===== src/rtl/alu_exec_stage.sv =====
// Execute/write-back stage: reads two registers, runs one ALU op
// (iterative 16-step shift-add for MUL) and writes the result back.
module alu_exec_stage #(
   parameter int DATA_W = 16,
   parameter int ADDR_W = 4
) (
   input  logic              CLK,
   input  logic              RST,
   input  logic              cmd_valid,
   output logic              cmd_ready,
   input  logic [2:0]        cmd_op,
   input  logic [ADDR_W-1:0] cmd_rs1,
   input  logic [ADDR_W-1:0] cmd_rs2,
   input  logic [ADDR_W-1:0] cmd_rd,
   output logic [ADDR_W-1:0] readAddrA,
   output logic [ADDR_W-1:0] readAddrB,
   input  logic [DATA_W-1:0] readDataA,
   input  logic [DATA_W-1:0] readDataB,
   output logic              writeEnable,
   output logic [ADDR_W-1:0] writeAddr,
   output logic [DATA_W-1:0] writeData,
   output logic              done,
   output logic              zero,
   output logic              carry
);

   typedef enum logic [1:0] {IDLE, READ, EXEC, WB} state_t;

   localparam logic [2:0] OP_ADD = 3'b000;
   localparam logic [2:0] OP_SUB = 3'b001;
   localparam logic [2:0] OP_AND = 3'b010;
   localparam logic [2:0] OP_OR  = 3'b011;
   localparam logic [2:0] OP_XOR = 3'b100;
   localparam logic [2:0] OP_SHL = 3'b101;
   localparam logic [2:0] OP_SHR = 3'b110;
   localparam logic [2:0] OP_MUL = 3'b111;

   state_t              state_q, state_d;
   logic [2:0]          op_q;
   logic [ADDR_W-1:0]   rs1_q, rs2_q, rd_q;
   logic [DATA_W-1:0]   a_q, b_q, res_q;
   logic [3:0]          cnt_q;
   logic                cpend_q, zero_q, carry_q;
   logic [DATA_W-1:0]   alu_res;
   logic                alu_c;
   logic [DATA_W:0]     sum;

   assign sum = {1'b0, a_q} + {1'b0, b_q};

   always_comb begin
      alu_res = '0;
      alu_c   = 1'b0;
      unique case (op_q)
         OP_ADD: {alu_c, alu_res} = sum;
         OP_SUB: begin
            alu_res = a_q - b_q;
            alu_c   = (a_q >= b_q);
         end
         OP_AND: alu_res = a_q & b_q;
         OP_OR:  alu_res = a_q | b_q;
         OP_XOR: alu_res = a_q ^ b_q;
         OP_SHL: alu_res = a_q << b_q[3:0];
         OP_SHR: alu_res = a_q >> b_q[3:0];
         OP_MUL: alu_res = res_q;
         default: alu_res = '0;
      endcase
   end

   always_comb begin
      state_d = state_q;
      case (state_q)
         IDLE: if (cmd_valid) state_d = READ;
         READ: state_d = EXEC;
         EXEC: if (op_q != OP_MUL || cnt_q == 4'hF) state_d = WB;
         WB:   state_d = IDLE;
         default: state_d = IDLE;
      endcase
   end

   always_ff @(posedge CLK or posedge RST) begin
      if (RST) begin
         state_q <= IDLE;
         op_q    <= '0;
         rs1_q   <= '0;
         rs2_q   <= '0;
         rd_q    <= '0;
         a_q     <= '0;
         b_q     <= '0;
         res_q   <= '0;
         cnt_q   <= '0;
         cpend_q <= 1'b0;
         zero_q  <= 1'b0;
         carry_q <= 1'b0;
      end else begin
         state_q <= state_d;
         case (state_q)
            IDLE: if (cmd_valid) begin
               op_q  <= cmd_op;
               rs1_q <= cmd_rs1;
               rs2_q <= cmd_rs2;
               rd_q  <= cmd_rd;
            end
            READ: begin
               a_q     <= readDataA;
               b_q     <= readDataB;
               res_q   <= '0;
               cnt_q   <= '0;
               cpend_q <= 1'b0;
            end
            EXEC: if (op_q == OP_MUL) begin
               // a_q is the shifting multiplicand, b_q the multiplier
               if (b_q[0]) res_q <= res_q + a_q;
               a_q   <= a_q << 1;
               b_q   <= b_q >> 1;
               cnt_q <= cnt_q + 4'd1;
            end else begin
               res_q   <= alu_res;
               cpend_q <= alu_c;
            end
            WB: begin
               zero_q  <= (res_q == '0);
               carry_q <= cpend_q;
            end
            default: ;
         endcase
      end
   end

   assign cmd_ready   = (state_q == IDLE);
   assign writeEnable = (state_q == WB);
   assign done        = (state_q == WB);
   assign writeAddr   = rd_q;
   assign writeData   = res_q;
   assign readAddrA   = rs1_q;
   assign readAddrB   = rs2_q;
   assign zero        = zero_q;
   assign carry       = carry_q;

endmodule

===== config.mk =====
export PLATFORM = ihp-sg13g2
export DESIGN_NAME = alu_exec_stage
export DESIGN_NICKNAME = d
export VERILOG_FILES = /design/src/rtl/alu_exec_stage.sv
export SDC_FILE = /design/constraint.sdc
export NUM_CORES = 1
export LEC_CHECK = 0
export ABC_AREA = 1
export BUFFER_PORTS_ARGS = -buffer_cell sg13g2_buf_4
export CELL_PAD_IN_SITES_DETAIL_PLACEMENT = 0
export CELL_PAD_IN_SITES_GLOBAL_PLACEMENT = 1
export CORE_UTILIZATION = 46
export DETAILED_ROUTE_END_ITERATION = 10
export PLACE_DENSITY_LB_ADDON = 0.1
export SLEW_MARGIN = 20
export SYNTH_ARGS = -nofsm -noshare
export SYNTH_HDL_FRONTEND = slang
export SYNTH_SLANG_ARGS = --single-unit

===== constraint.sdc =====
create_clock -name CLK -period 2.9 [get_ports CLK]
set_clock_uncertainty 0.1 [all_clocks]
set_input_delay 0.725 -clock CLK [delete_from_list [all_inputs] [get_ports CLK]]
set_output_delay 0.725 -clock CLK [all_outputs]
set_load 0.05 [all_outputs]

==> results of run 1 <==
## power groups by stage
stage / clock network [mW] / registers (mW) / logic [mW]
4_1_cts: 1.23 / 2.34 / 4.85
2_1_floorplan: 0 / 2.42 / 3.41
6_report: 1.21 / 2.33 / 4.92
3_5_place_dp: 0 / 2.34 / 4.82
5_1_grt: 1.27 / 2.38 / 5.43
3_3_place_gp: 0 / 2.34 / 4.83
## per-stage QoR
stage / setup WS (ns) / cells / util / total power, mW / hold WS [ns]
after floorplan: 0.6127 / 1058 / - / 5.832 / 0.1618
after global placement: 0.6910 / 1157 / 0.5171 / 7.171 / 0.1704
after detailed placement: 0.6453 / 1157 / 0.5171 / 7.164 / 0.1795
after CTS: 0.6307 / 1182 / 0.5480 / 8.411 / 0.1866
after global routing: 0.3303 / 1182 / 0.5480 / 9.088 / 0.1978
final: 0.5862 / 1182 / 0.5480 / 8.467 / 0.1895
## placed cells by master, fill, tap and decap left out
| cell type | count |
|---|---|
| sg13g2_nand2_1 | 243 |
| sg13g2_o21ai_1 | 157 |
| sg13g2_inv_1 | 121 |
| sg13g2_nor2_1 | 83 |
| sg13g2_buf_4 | 82 |
| sg13g2_buf_1 | 78 |
| sg13g2_a21oi_1 | 72 |
| sg13g2_dfrbpq_1 | 72 |
| sg13g2_nand3_1 | 68 |
| sg13g2_nand2_2 | 36 |
| sg13g2_nand2b_1 | 24 |
| sg13g2_mux2_1 | 19 |
| sg13g2_xnor2_1 | 17 |
| sg13g2_buf_16 | 16 |
| sg13g2_a221oi_1 | 13 |
| sg13g2_a21o_1 | 11 |
| sg13g2_nand4_1 | 11 |
| sg13g2_xor2_1 | 10 |
| sg13g2_a22oi_1 | 10 |
| sg13g2_nor4_1 | 8 |
| sg13g2_nor3_1 | 6 |
| sg13g2_nand3b_1 | 5 |
| sg13g2_nand2b_2 | 4 |
| sg13g2_nor2b_1 | 4 |
| sg13g2_a21oi_2 | 3 |
| sg13g2_inv_2 | 2 |
| sg13g2_and2_1 | 2 |
| sg13g2_buf_2 | 2 |
| sg13g2_nor2_2 | 1 |
| sg13g2_and3_1 | 1 |
| sg13g2_buf_8 | 1 |
## logic make-up after synthesis
kind of cell / after synthesis / share of synthesized area
and+or+nand+nor: 496 / 0.3346
AOI/OAI and AO/OA: 266 / 0.2112
buffers and inverters: 178 / 0.1022
DFF: 72 / 0.2912
xor gates and xnor gates: 27 / 0.03236
muxes: 19 / 0.02846
## sequential cells by signal, indices dropped and copies added, names as in the netlist, 2 cells and up
| name | flops |
|---|---|
| state_q | 2 |
| a_q | 16 |
| writeData | 16 |
| readAddrB | 4 |
| cnt_q | 4 |
| b_q | 16 |
| writeAddr | 4 |
| op_q | 3 |
| readAddrA | 4 |
## per-layer routing
metal / vias up / part of all wire
Metal5: - / 0.0015
Metal4: 8 / 0.055
Metal3: 248 / 0.47
Metal2: 3345 / 0.47
Metal1: 3769 / -
## layout make-up
class                   instances  area, um^2  share of cell area
multi-input cells             808        7348              0.5222
flip-flops and latches         72        3527              0.2506
repair buffers                162        1774              0.1261
clock buffers                  17       749.3             0.05325
inverters                     115       629.6             0.04474
clock inverters                 8       43.55            0.003094
## critical path: cells and delay by family (launching register included)
family | cells | cell delay [ns]
AO/OA/AOI/OAI | 4 | 0.42
flip-flops | 1 | 0.21
AND/OR/NAND/NOR | 15 | 1.13
XOR/XNOR | 1 | 0.21
buffers and inverters | 1 | 0.15
## worst max-delay path by stage
stage                                endpoint  slack (ns)  cells after the start
finish              writeData[11]$_DFFE_PP0P_        0.59                     21
global route        writeData[11]$_DFFE_PP0P_        0.33                     21
CTS                 writeData[11]$_DFFE_PP0P_        0.63                     21
detailed placement  writeData[11]$_DFFE_PP0P_        0.65                     21
global placement    writeData[11]$_DFFE_PP0P_        0.69                     21
floorplan                  a_q[0]$_DFFE_PP0P_        0.61                      1
==> results.txt, run 1 <==
The top cell type's share of synthesized area was 0.2912. The detailed router placed 7,370 vias in this run. Number of instances in the synthesized netlist: 1,058. The largest driver fanout on the critical path was 6; the fraction of power consumed by combinational cells was 0.581. The max-fanout violation count is 1, and the areal power density over the cells is 601.7 mW/mm^2. The final critical delay including setup and external delays came out at 2.314 ns. CTS placed an instance of sg13g2_buf_8 at the clock tree root.

Detailed placement finished with a half-perimeter wire length of 26,830 um. For this run, the detailed router's first-pass iteration total came to 8. Across the run, the number of max-cap violations was 0. The total track usage is 0.1130, and the cell area reported after detailed placement is 0.01328 mm^2. The final reports fail on max-fanout violations. The routing usage on Metal3 was 0.1941; the transition time at the pin with the least slew margin was 0.5786 ns. The total count of max-transition violations in the final report is 0, and the Metal4 wire length is 1798 um. The detailed router finished its first iteration with 558 violations. The number of CTS-inserted buffers is 17, and the wire length reported by the detailed router is 32,490 um. The later pin in the worst-skew pair is clocked with a latency of 0.30 ns. The worst setup path is of the reg2reg kind.

The depth of the worst register-to-register path was 21; the number of well-tap cells placed was 0. The top-level I/O count came out at 83. The worst register-to-register path begins at a_q[1]$_DFFE_PP0P_.

In this run, post-CTS repair resized a total of 0 instances. Switching power as a share of total power: 0.4675. The sink of the worst hold path is cnt_q[3]$_DFFE_PP0P_. The analysis attributes to net switching a power of 3.958 mW. The die is 197.3 um tall.

TritonCTS built the clock tree. The maximum clock frequency is 0.4322 GHz. The Metal2 wire length was 15,220 um; the Metal4 usage in global routing was 0.003762. The number of hold buffers added after CTS was 0. The run gives 4.508 mW as the internal power contribution. The effective utilization at floorplan is 0.4717. For the number of setup violations in the final report, the log shows 0. 0 antenna diodes ended up in the layout. The final hold violation count is 0. Once the clock tree was built, the setup fixing pass inserted 0 buffers. In the synthesized netlist, the cells that appear most often are sg13g2_nand2_1 (243), sg13g2_o21ai_1 (157), sg13g2_inv_1 (113), sg13g2_nor2_1 (83).

The cell leakage power is 792.3 nW, and the number of unique standard cell types used by synthesis is 31. Most used routing layer in global routing: Metal2. The part of the power in the clock network was 0.143.

Counting along the longest clock path gives a buffer depth of 2. The library cell occupying the most area in the post-synthesis netlist is sg13g2_dfrbpq_1. A synthesized cell averages 11.45 um^2. Ranked by total cell area, the synthesized netlist is headed by sg13g2_dfrbpq_1 (29%), sg13g2_nand2_1 (15%), sg13g2_o21ai_1 (12%). The logs give 1,585 for the final-layout fill cell count and 0 for the remaining routing DRC violations. The run gives 72 as the count of clock tree sinks.

The run gives 4 as the level count of the clock H-tree. The part of the total power dissipated in sequential elements is 0.275. For the layout net count, the log shows 1,226.

The worst stage delay on the critical path was 0.21 ns. The flow ran to the end, but the final reports show violations. The Metal2 global-route usage was 0.2610.

The predominant post-synthesis flop cell is sg13g2_dfrbpq_1. The post-route clock period utilization is 0.7979, and the number of buffers inserted by port buffering is 82. The logs give 0.2912 for the sequential area share after synthesis and 17 for the largest net degree at the start of global routing.

The synthesized net count is 1,108. The die covers 0.03892 mm^2. The proportion of layout cells with a drive suffix above 1 works out to 0.1244. Setup repair after global routing left no endpoint under its margin.

The worst hold path begins at cnt_q[3]$_DFFE_PP0P_. In this run the worst setup path begins at a_q[1]$_DFFE_PP0P_. For the last weighted congestion value of the routability-driven placer, the log shows 0.5454.

In this run the worst hold path is classified as reg2reg. Clock input transition at the sequential cells of the worst setup and hold paths: 0.03 ns. The per-cell via count in the routed design was 6.235. The critical path startpoint category was a register.

The first global-routing pass estimated 49,610 um of wire. The number of antenna violations at the first check in global routing was 0. Among all stages on the critical path, the largest delay is contributed by sg13g2_dfrbpq_1. Routed wirelength normalized by instance count: 27.48 um. The run gives 0.59 ns as the setup slack of the most critical reg-to-reg path.

The layout overhead on the synthesized area was 16.18%; the worst endpoint required time was 2.98 ns. The number of cell rows is 42, and the overall die width is 197.3 um. The number of cells on the worst hold path came out at 2.

The tools report the category of the worst setup path capture point as a register. The tools report the post-route cell area as 0.01407 mm^2. The overall overflow remaining after global route is 0, and the post-synth design cell area is 0.01211 mm^2.

VDD sags by at most 18.61 mV. Once detail routing completed, the nets flagged for antenna violations numbered 0. The relative slew slack was 0.7692. Among the stages of the critical path, the cell type that occurs most often is sg13g2_nand2_2.

The core region area is 0.02568 mm^2. Among all cell types in the netlist, the one instantiated most often is sg13g2_nand2_1. The signal on the critical path passes through buf_1 -> xnor2_1 -> nand2_2 -> nand2_2 -> nand2_2 -> nand2_2 -> nand2_2 -> nand2_2 -> nand2_2 -> nand2_2 -> nand2_2 -> a21oi_2 -> nand2_2 -> nand3b_1 -> o21ai_1 -> o21ai_1 -> nand3_1 -> nand3b_1 -> nand4_1 -> nand2_1 -> o21ai_1. The endpoint identified for the worst register-to-register timing path is writeData[11]$_DFFE_PP0P_. Synthesis inferred 72 register bits.

The run gives 15,420 um as the Metal3 wire length. For the final total negative setup slack, the log shows 0 ns. The synthesis warning total is 1, and the via count of the first global-routing pass is 7,358.

The tools report the arrival time at the worst endpoint as 2.40 ns.
Power figures use the tool's default switching activity.
==> inputs of run 2 (changes only) <==
--- a/config.mk
+++ b/config.mk
@@ -5,11 +5,11 @@
 export SDC_FILE = /design/constraint.sdc
 export NUM_CORES = 1
 export LEC_CHECK = 0
-export ABC_AREA = 1
+export ABC_AREA = 0
 export BUFFER_PORTS_ARGS = -buffer_cell sg13g2_buf_4
 export CELL_PAD_IN_SITES_DETAIL_PLACEMENT = 0
 export CELL_PAD_IN_SITES_GLOBAL_PLACEMENT = 1
-export CORE_UTILIZATION = 46
+export CORE_UTILIZATION = 47
 export DETAILED_ROUTE_END_ITERATION = 10
 export PLACE_DENSITY_LB_ADDON = 0.1
 export SLEW_MARGIN = 20
==> constraint.sdc (replaced) <==
create_clock -name CLK -period 2.2 [get_ports CLK]
set_clock_uncertainty 0.1 [all_clocks]
set_input_delay 0.55 -clock CLK [delete_from_list [all_inputs] [get_ports CLK]]
set_output_delay 0.55 -clock CLK [all_outputs]
set_load 0.05 [all_outputs]
==> run 2 against run 1 <==
Compared with the run above: the flow still finishes with violations (max-fanout violations); count of clock-buffer cells in the layout did not move; flip-flop and latch count did not move; critical path depth fell by 8; core utilization rose by 1.1 points; synthesized cell count rose by 6.2%; first-iteration DRC count rose by 32%; non-clock buffer count rose by 105; final area rose by 16%; fmax rose by 9.7%; setup slack got worse by 0.50 ns; die area rose by 11%; critical path type unchanged.
==> results.txt, run 2 <==
The flow ran to the end, but the final reports show violations. The final reports fail on max-fanout violations. By area the synthesized netlist is led by sg13g2_dfrbpq_1 (25%), sg13g2_o21ai_1 (12%), sg13g2_nand2_1 (7.8%). The top cell type's share of synthesized area works out to 0.2512 (-0.03996). The layout net count is 1,335 (+8.9%), and the clock input transition at the sequential cells of the worst setup and hold paths is 0.03 ns (about the same). In the layout the commonest cells are sg13g2_o21ai_1 (180), sg13g2_buf_1 (163), sg13g2_nand2_1 (150), sg13g2_nor2_1 (99), sg13g2_buf_4 (83).

For the count of maximum capacitance violations, the log shows 0 (unchanged). For the antenna violation net count after detailed routing, the log shows 0 (unchanged). The wire length of the first global-routing pass was 60,100 um (+21%); the per-instance average area after synthesis was 12.49 um^2 (+9.1%).

The depth of the worst register-to-register path is 13 (-38%). Category of the worst setup path capture point: a register. The critical path is of the reg2reg type. Grouping stages by cell kind, the critical path spends the most delay in compound AO/OA/AOI/OAI gates. For the overall overflow remaining after global route, the log shows 0 (unchanged). The tools report the remaining routing DRC violations as 0 (unchanged). The largest net degree at the start of global routing was 17 (unchanged); the sequential area share after synthesis was 0.2512 (-0.03996). The tools report the count of hold buffers inserted by post-cts repair as 0 (unchanged). Setup repair after global routing could not meet its margin everywhere. The per-cell via count in the routed design came out at 6.851 (+9.9%). The cell that appears most often on the critical path is sg13g2_buf_2.

The effective utilization at floorplan is 0.4790 (+0.007316). Flop and latch count out of synthesis: 72 (unchanged). The slowest stage of the critical path is the sg13g2_a221oi_1 cell.

The synthesized net count was 1,174 (+6.0%); the post-synth design cell area was 0.01404 mm^2 (+16%). Walking the worst path, the cells encountered are buf_2 -> nor2b_1 -> a21oi_2 -> a221oi_1 -> nor4_2 -> buf_2 -> nor3_1 -> o21ai_1 -> nor2_1 -> nor2_1 -> a221oi_1 -> buf_2 -> o21ai_1. The synthesized design spends more area on one cell type than any other, namely sg13g2_dfrbpq_1. The run gives 0.2167 (+0.02256) as the routing usage on Metal3. Leaving out fill and tap cells, the most frequent cell in the layout is sg13g2_o21ai_1. The top-level I/O count is 83 (unchanged). The tools report the via count of the first global-routing pass as 8,646 (+18%).

The relative slew slack came out at 0.7674 (-0.001805). The Metal4 usage in global routing came out at 0.008427 (+0.004664). In the post-synthesis netlist, the cell with the most instances is sg13g2_o21ai_1. The tools report the sum of net half-perimeters after detailed placement as 32,990 um (+23%). The class of the tightest hold or removal check is reg2reg. The proportion of layout cells with a drive suffix above 1 works out to 0.1007 (-0.02367). The synthesis warning total was 1 (unchanged); the logic depth of the worst path, buffers included was 13 (-38%). The number of antenna violations at the first check in global routing was 0 (unchanged); the buffers plus inverters on the worst setup path was 3 (+2). The clock tree buffer depth was 2 (unchanged). TritonCTS built the clock tree. The run gives 0.1244 (+0.01139) as the total track usage. The number of setup violations in the final report is 0 (unchanged), and the final critical delay including setup and external delays is 2.110 ns (-0.2038 ns). The number of well-tap cells placed was 0 (unchanged).

The number of design-rule violations left by the first detailed-router iteration was 737 (+32%). The number of CTS-inserted buffers is 17 (unchanged), and the number of cells on the worst hold path is 2 (unchanged). For the total count of max-transition violations in the final report, the log shows 0 (unchanged). The worst stage delay on the critical path is 0.26 ns (+0.05 ns).

The max-fanout violation count is 1 (unchanged). The logs give 0 (unchanged) for the number of diodes added for antenna fixing and 36 (+16%) for the number of unique standard cell types used by synthesis. Metal2 global-route usage: 0.2775 (+0.01649).

The core region area is 0.02931 mm^2 (+14%), and the routed wirelength normalized by instance count is 31.37 um (+14%). The tools report the maximum clock frequency as 0.4739 GHz (+9.7%). The most used flip-flop cell after synthesis is sg13g2_dfrbpq_1. The run gives 0.04320 mm^2 (+11%) as the total die area. The number of buffers inserted by port buffering is 82 (unchanged), and the worst-skew pair later-pin latency is 0.31 ns (about the same).

The number of cell rows came out at 45 (+7.1%). The run gives 0 (unchanged) as the final hold violation count. The number of instances in the synthesized netlist was 1,124 (+6.2%). The final total negative setup slack was 0 ns (unchanged); the layout overhead on the synthesized area was 16.72%. The worst endpoint required time was 2.29 ns (-0.69 ns); the largest driver fanout on the critical path was 8 (+2).

The total via count in the routed design is 8,844 (+20%). Counting instances in the post-synthesis netlist gives the leading cell types as sg13g2_o21ai_1 (180), sg13g2_nand2_1 (150), sg13g2_buf_1 (101), sg13g2_nor2_1 (99), sg13g2_a21oi_1 (80). The global routing stage identified its most utilized layer as Metal2. The y dimension of the die is 207.8 um (+5.4%). The tools report the critical path startpoint category as a register. The level count of the clock H-tree came out at 4 (unchanged).

The tree is rooted in a sg13g2_buf_8. The logs give 2.20 ns (-0.20 ns) for the arrival time at the worst endpoint and 72 (unchanged) for the count of clock tree sinks. The overall die width was 207.8 um (+5.4%).

The post-route clock period utilization came out at 0.9591 (+0.1612). The last weighted congestion value of the routability-driven placer is 0.6420 (+18%), and the transition time at the pin with the least slew margin is 0.5831 ns (+0.004528 ns). For the wire length reported by the detailed router, the log shows 40,500 um (+25%).

The detailed-routing iteration count for the pre-antenna-repair pass came out at 5 (-3).
-- run 2: cell types whose count changed after synthesis, moves of 23 or more --
cell             change
sg13g2_nand2_2      -35
sg13g2_nor3_1       +27
sg13g2_inv_1        -70
sg13g2_a221oi_1     +29
sg13g2_nand3_1      -35
sg13g2_mux2_1       +33
sg13g2_o21ai_1      +23
sg13g2_buf_1        +53
sg13g2_nand2_1      -93
-- run 2: cell families (layout without fill, tap and decap cells) --
logic type,count (synthesis),in the layout,share of synthesized area
buffers and inverters,169,336,0.09189
multiplexers,69,69,0.1133
AND/OR/NAND/NOR,425,425,0.2501
AO/OA/AOI/OAI,342,342,0.2448
XOR/XNOR,47,47,0.04859
flip-flops,72,72,0.2512
-- run 2: per-stage QoR --
stage	instances	hold WS, ns	cell area (um^2)	utilization	setup WS (ns)
3_3_place_gp	1258	0.1759	15510	0.5290	-0.03225
6_report	1291	0.1864	16390	0.5591	0.08997
4_1_cts	1284	0.1900	16310	0.5564	0.03427
5_1_grt	1291	0.2143	16390	0.5591	-0.03703
3_5_place_dp	1258	0.1821	15510	0.5290	-0.04498
2_1_floorplan	1124	0.1883	14040	-	0.08772
-- run 2: what timing repair did --
item | in CTS | in global routing
gates resized for setup | 0 | 8
setup buffers | 1 | 7
endpoints found under the hold margin | 0 | 0
setup endpoints to repair | 2 | 6
pin swaps | 1 | 10
-- run 2: worst paths after layout --
path | start | to | slack [ns]
worst max register to register | a_q[0]$_DFFE_PP0P_ | writeData[15]$_DFFE_PP0P_ | 0.09
worst max-delay path | a_q[0]$_DFFE_PP0P_ | writeData[15]$_DFFE_PP0P_ | 0.09
min in group asynchronous | RST | a_q[12]$_DFFE_PP0P_ | 0.50
worst min-delay path | zero$_DFFE_PP0P_ | zero$_DFFE_PP0P_ | 0.19
max in group asynchronous | RST | writeData[3]$_DFFE_PP0P_ | 1.07
worst min register to register | zero$_DFFE_PP0P_ | zero$_DFFE_PP0P_ | 0.19
-- run 2: layout make-up --
cell class / instances / area, um^2
clock inverter: 8 / 43.55
inverter: 44 / 241.3
multi-input combinational: 883 / 9233
sequential: 72 / 3527
timing repair buffer: 267 / 2593
fill: 1762 / 12920
clock buffer: 17 / 749.3
-- run 2: worst min-delay path, stage by stage, from the launching register on --
cell and delay [ns]:
sg13g2_dfrbpq_1 0.18, sg13g2_nand2_1 0.04, sg13g2_o21ai_1 0.04
-- run 2: per-layer routing --
layer / wire (um) / vias up
Metal1: - / 4330
Metal2: 17930 / 4110
Metal3: 19500 / 379
Metal4: 2848 / 25
Metal5: 219 / -
Power of run 2 is not shown: default switching activity piles up to over one toggle a cycle in this logic, so the estimate is an artifact.
==> inputs of run 3 (changes only) <==
--- a/config.mk
+++ b/config.mk
@@ -11,7 +11,7 @@
 export CELL_PAD_IN_SITES_GLOBAL_PLACEMENT = 1
 export CORE_UTILIZATION = 47
 export DETAILED_ROUTE_END_ITERATION = 10
-export PLACE_DENSITY_LB_ADDON = 0.1
+export PLACE_DENSITY = 0.85
 export SLEW_MARGIN = 20
 export SYNTH_ARGS = -nofsm -noshare
 export SYNTH_HDL_FRONTEND = slang
==> run 3 against run 2 <==
Compared with the run above: the run still ends with max-fanout violations unresolved; non-clock buffer count grew 3; setup slack lost 0.063 ns; critical path depth grew 2; via count grew 1.3%; critical path type unchanged.
==> results.txt, run 3 (synthesis gave the netlist of run 2 again) <==
The y dimension of the die came out at 207.8 um (unchanged). The worst setup path is captured at a register. Final core utilization: 0.5603 (+0.001176). Via count of the first global-routing pass: 8,572 (-0.86%).

The overall die width works out to 207.8 um (unchanged). The number of cells on the worst hold path is 2 (unchanged). The worst setup path is of the reg2reg kind.

The setup slack of the most critical reg-to-reg path was 0.03 ns (-0.06 ns); the count of maximum capacitance violations was 0 (unchanged). The run gives 0.8640 (+0.09657) as the relative slew slack. The worst register-to-register path ends at writeData[13]$_DFFE_PP0P_. The flow ran to the end, but the final reports show violations. The remaining routing DRC violations came out at 0 (unchanged).

The worst-case hold slack came out at 0.1892 ns (+0.002731 ns). The post-route cell area is 0.01642 mm^2 (+0.21%). The beginning of the worst register-to-register path was a_q[1]$_DFFE_PP0P_. The layout overhead on the synthesized area was 16.97%. The logs give 17 (unchanged) for the number of CTS-inserted buffers and 0.01547 mm^2 (-0.25%) for the cell area reported after detailed placement. The max-fanout violation count came out at 1 (unchanged). Count of clock tree sinks: 72 (unchanged).

For this design, the slowest cell found on the critical path is sg13g2_a221oi_1. The per-cell via count in the routed design works out to 6.925 (+1.1%). The post-route clock period utilization works out to 0.9875 (+0.02842). The checks that failed: max-fanout violations. The run gives 0.6188 (-3.6%) as the last weighted congestion value of the routability-driven placer.

The worst stage delay on the critical path is 0.24 ns (-0.02 ns), and the total die area is 0.04320 mm^2 (unchanged). The proportion of layout cells with a drive suffix above 1 was 0.1059 (+0.005176). The effective utilization at floorplan is 0.4790 (unchanged).

The tightest min-delay check is of the reg2reg type. The arrival time at the worst endpoint is 2.25 ns (+0.05 ns). The detailed-routing iteration count for the pre-antenna-repair pass was 5 (unchanged); the final critical delay including setup and external delays was 2.173 ns (+0.06253 ns).

Number of buffers inserted by port buffering: 82 (unchanged). Antenna violation net count after detailed routing: 0 (unchanged). The number of design-rule violations left by the first detailed-router iteration was 897 (+22%). The maximum clock frequency is 0.4603 GHz (-2.9%), and the layout net count is 1,338 (+0.22%).

The run gives 83 (unchanged) as the top-level I/O count. The transition time at the pin with the least slew margin was 0.3410 ns (-0.2421 ns). For the total via count in the routed design, the log shows 8,961 (+1.3%).

The worst endpoint required time was 2.28 ns (about the same); the total track usage was 0.1219 (-0.002498). The number of diodes added for antenna fixing came out at 0 (unchanged). For the worst-skew pair later-pin latency, the log shows 0.30 ns (about the same).

In the layout the commonest cells are sg13g2_o21ai_1 (180), sg13g2_buf_1 (166), sg13g2_nand2_1 (150), sg13g2_nor2_1 (99), sg13g2_buf_4 (82). The core region area was 0.02931 mm^2 (unchanged). The Metal3 wire length was 18,410 um (-5.6%).

The tools report the wire length of the first global-routing pass as 59,270 um (-1.4%). For the clock tree buffer depth, the log shows 2 (unchanged). The overall overflow remaining after global route was 0 (unchanged). The largest driver fanout on the critical path was 5 (-3); the number of antenna violations at the first check in global routing was 0 (unchanged).

The clock input transition at the sequential cells of the worst setup and hold paths was 0.03 ns (about the same); the number of setup violations in the final report was 0 (unchanged). The run gives 0 (unchanged) as the final hold violation count. The critical path goes through nor2_1 -> o21ai_1 -> buf_2 -> buf_1 -> nand2_1 -> a221oi_1 -> buf_2 -> o21ai_1 -> buf_2 -> a22oi_1 -> buf_1 -> nor2_1 -> xor2_1 -> a221oi_1 -> o21ai_1. The sink of the worst hold path was zero$_DFFE_PP0P_. The run gives 0 (unchanged) as the number of well-tap cells placed. TritonCTS built the clock tree. The final total negative setup slack was 0 ns (unchanged); the depth of the worst register-to-register path was 15 (+2).

The cell sitting at the root of the clock tree is a sg13g2_buf_8. The run gives 39,370 um (-2.8%) as the wire length reported by the detailed router. The worst hold path begins at zero$_DFFE_PP0P_. Setup repair after global routing could not meet its margin everywhere.

The most frequent standard cell in the layout excluding fill and tap cells is sg13g2_o21ai_1. The run gives 2953 um (+3.7%) as the Metal4 wire length. The largest net degree at the start of global routing is 17 (unchanged), and the number of cell rows is 45 (unchanged).

The total count of max-transition violations in the final report is 0 (unchanged), and the sum of net half-perimeters after detailed placement is 32,220 um (-2.3%). STA classifies the critical path startpoint as a register. The routed wirelength normalized by instance count was 30.42 um (-3.0%). The tools report the Metal2 wire length as 17,720 um (-1.2%). For the level count of the clock H-tree, the log shows 4 (unchanged).
==> run 3: worst max-delay path by stage <==
stage	start	endpoint	slack [ns]	depth (start not counted)
final	a_q[1]$_DFFE_PP0P_	writeData[13]$_DFFE_PP0P_	0.03	15
after global routing	a_q[1]$_DFFE_PP0P_	writeData[15]$_DFFE_PP0P_	-0.06	13
after CTS	b_q[1]$_DFFE_PP0P_	writeData[15]$_DFFE_PP0P_	0.02	12
after detailed placement	a_q[0]$_DFFE_PP0P_	writeData[15]$_DFFE_PP0P_	-0.04	11
after global placement	a_q[0]$_DFFE_PP0P_	writeData[15]$_DFFE_PP0P_	-0.03	11
after floorplan	RST	a_q[0]$_DFFE_PP0P_	0.09	1
==> run 3: final cells by class <==
| cell class | instances | area (um^2) |
|---|---|---|
| inverter | 44 | 243.1 |
| multi-input combinational | 883 | 9243 |
| sequential | 72 | 3534 |
| fill | 1715 | 12890 |
| clock buffer | 17 | 749.3 |
| clock inverter | 8 | 43.55 |
| timing repair buffer | 270 | 2609 |
==> run 3: layer usage <==
metal / vias to the layer above / track usage / share of wire
Metal2: 4141 / 0.2781 / 0.45
Metal1: 4328 / - / -
Metal5: - / 0.001149 / 0.0071
Metal3: 464 / 0.2085 / 0.47
Metal4: 28 / 0.006680 / 0.075
==> run 3: worst max-delay path: cells and delay by family (launching register included) <==
kind | cells | cell delay [ns]
AO/OA/AOI/OAI | 6 | 0.77
AND/OR/NAND/NOR | 3 | 0.23
XOR/XNOR | 1 | 0.13
flip-flops | 1 | 0.23
buffers and inverters | 5 | 0.58
==> run 3: per-stage QoR <==
stage / setup slack [ns] / cells
finish: 0.02744 / 1294
detailed placement: -0.03787 / 1254
global route: -0.05756 / 1294
global placement: -0.02818 / 1254
CTS: 0.02424 / 1282
floorplan: 0.08772 / 1124
==> run 3: what timing repair did <==
action	4_1_cts	5_1_grt
pin swaps	1	13
setup endpoints to repair	2	8
hold buffers	0	0
setup buffers	3	12
resized for setup	0	11
Power of run 3 is left out for the same reason.
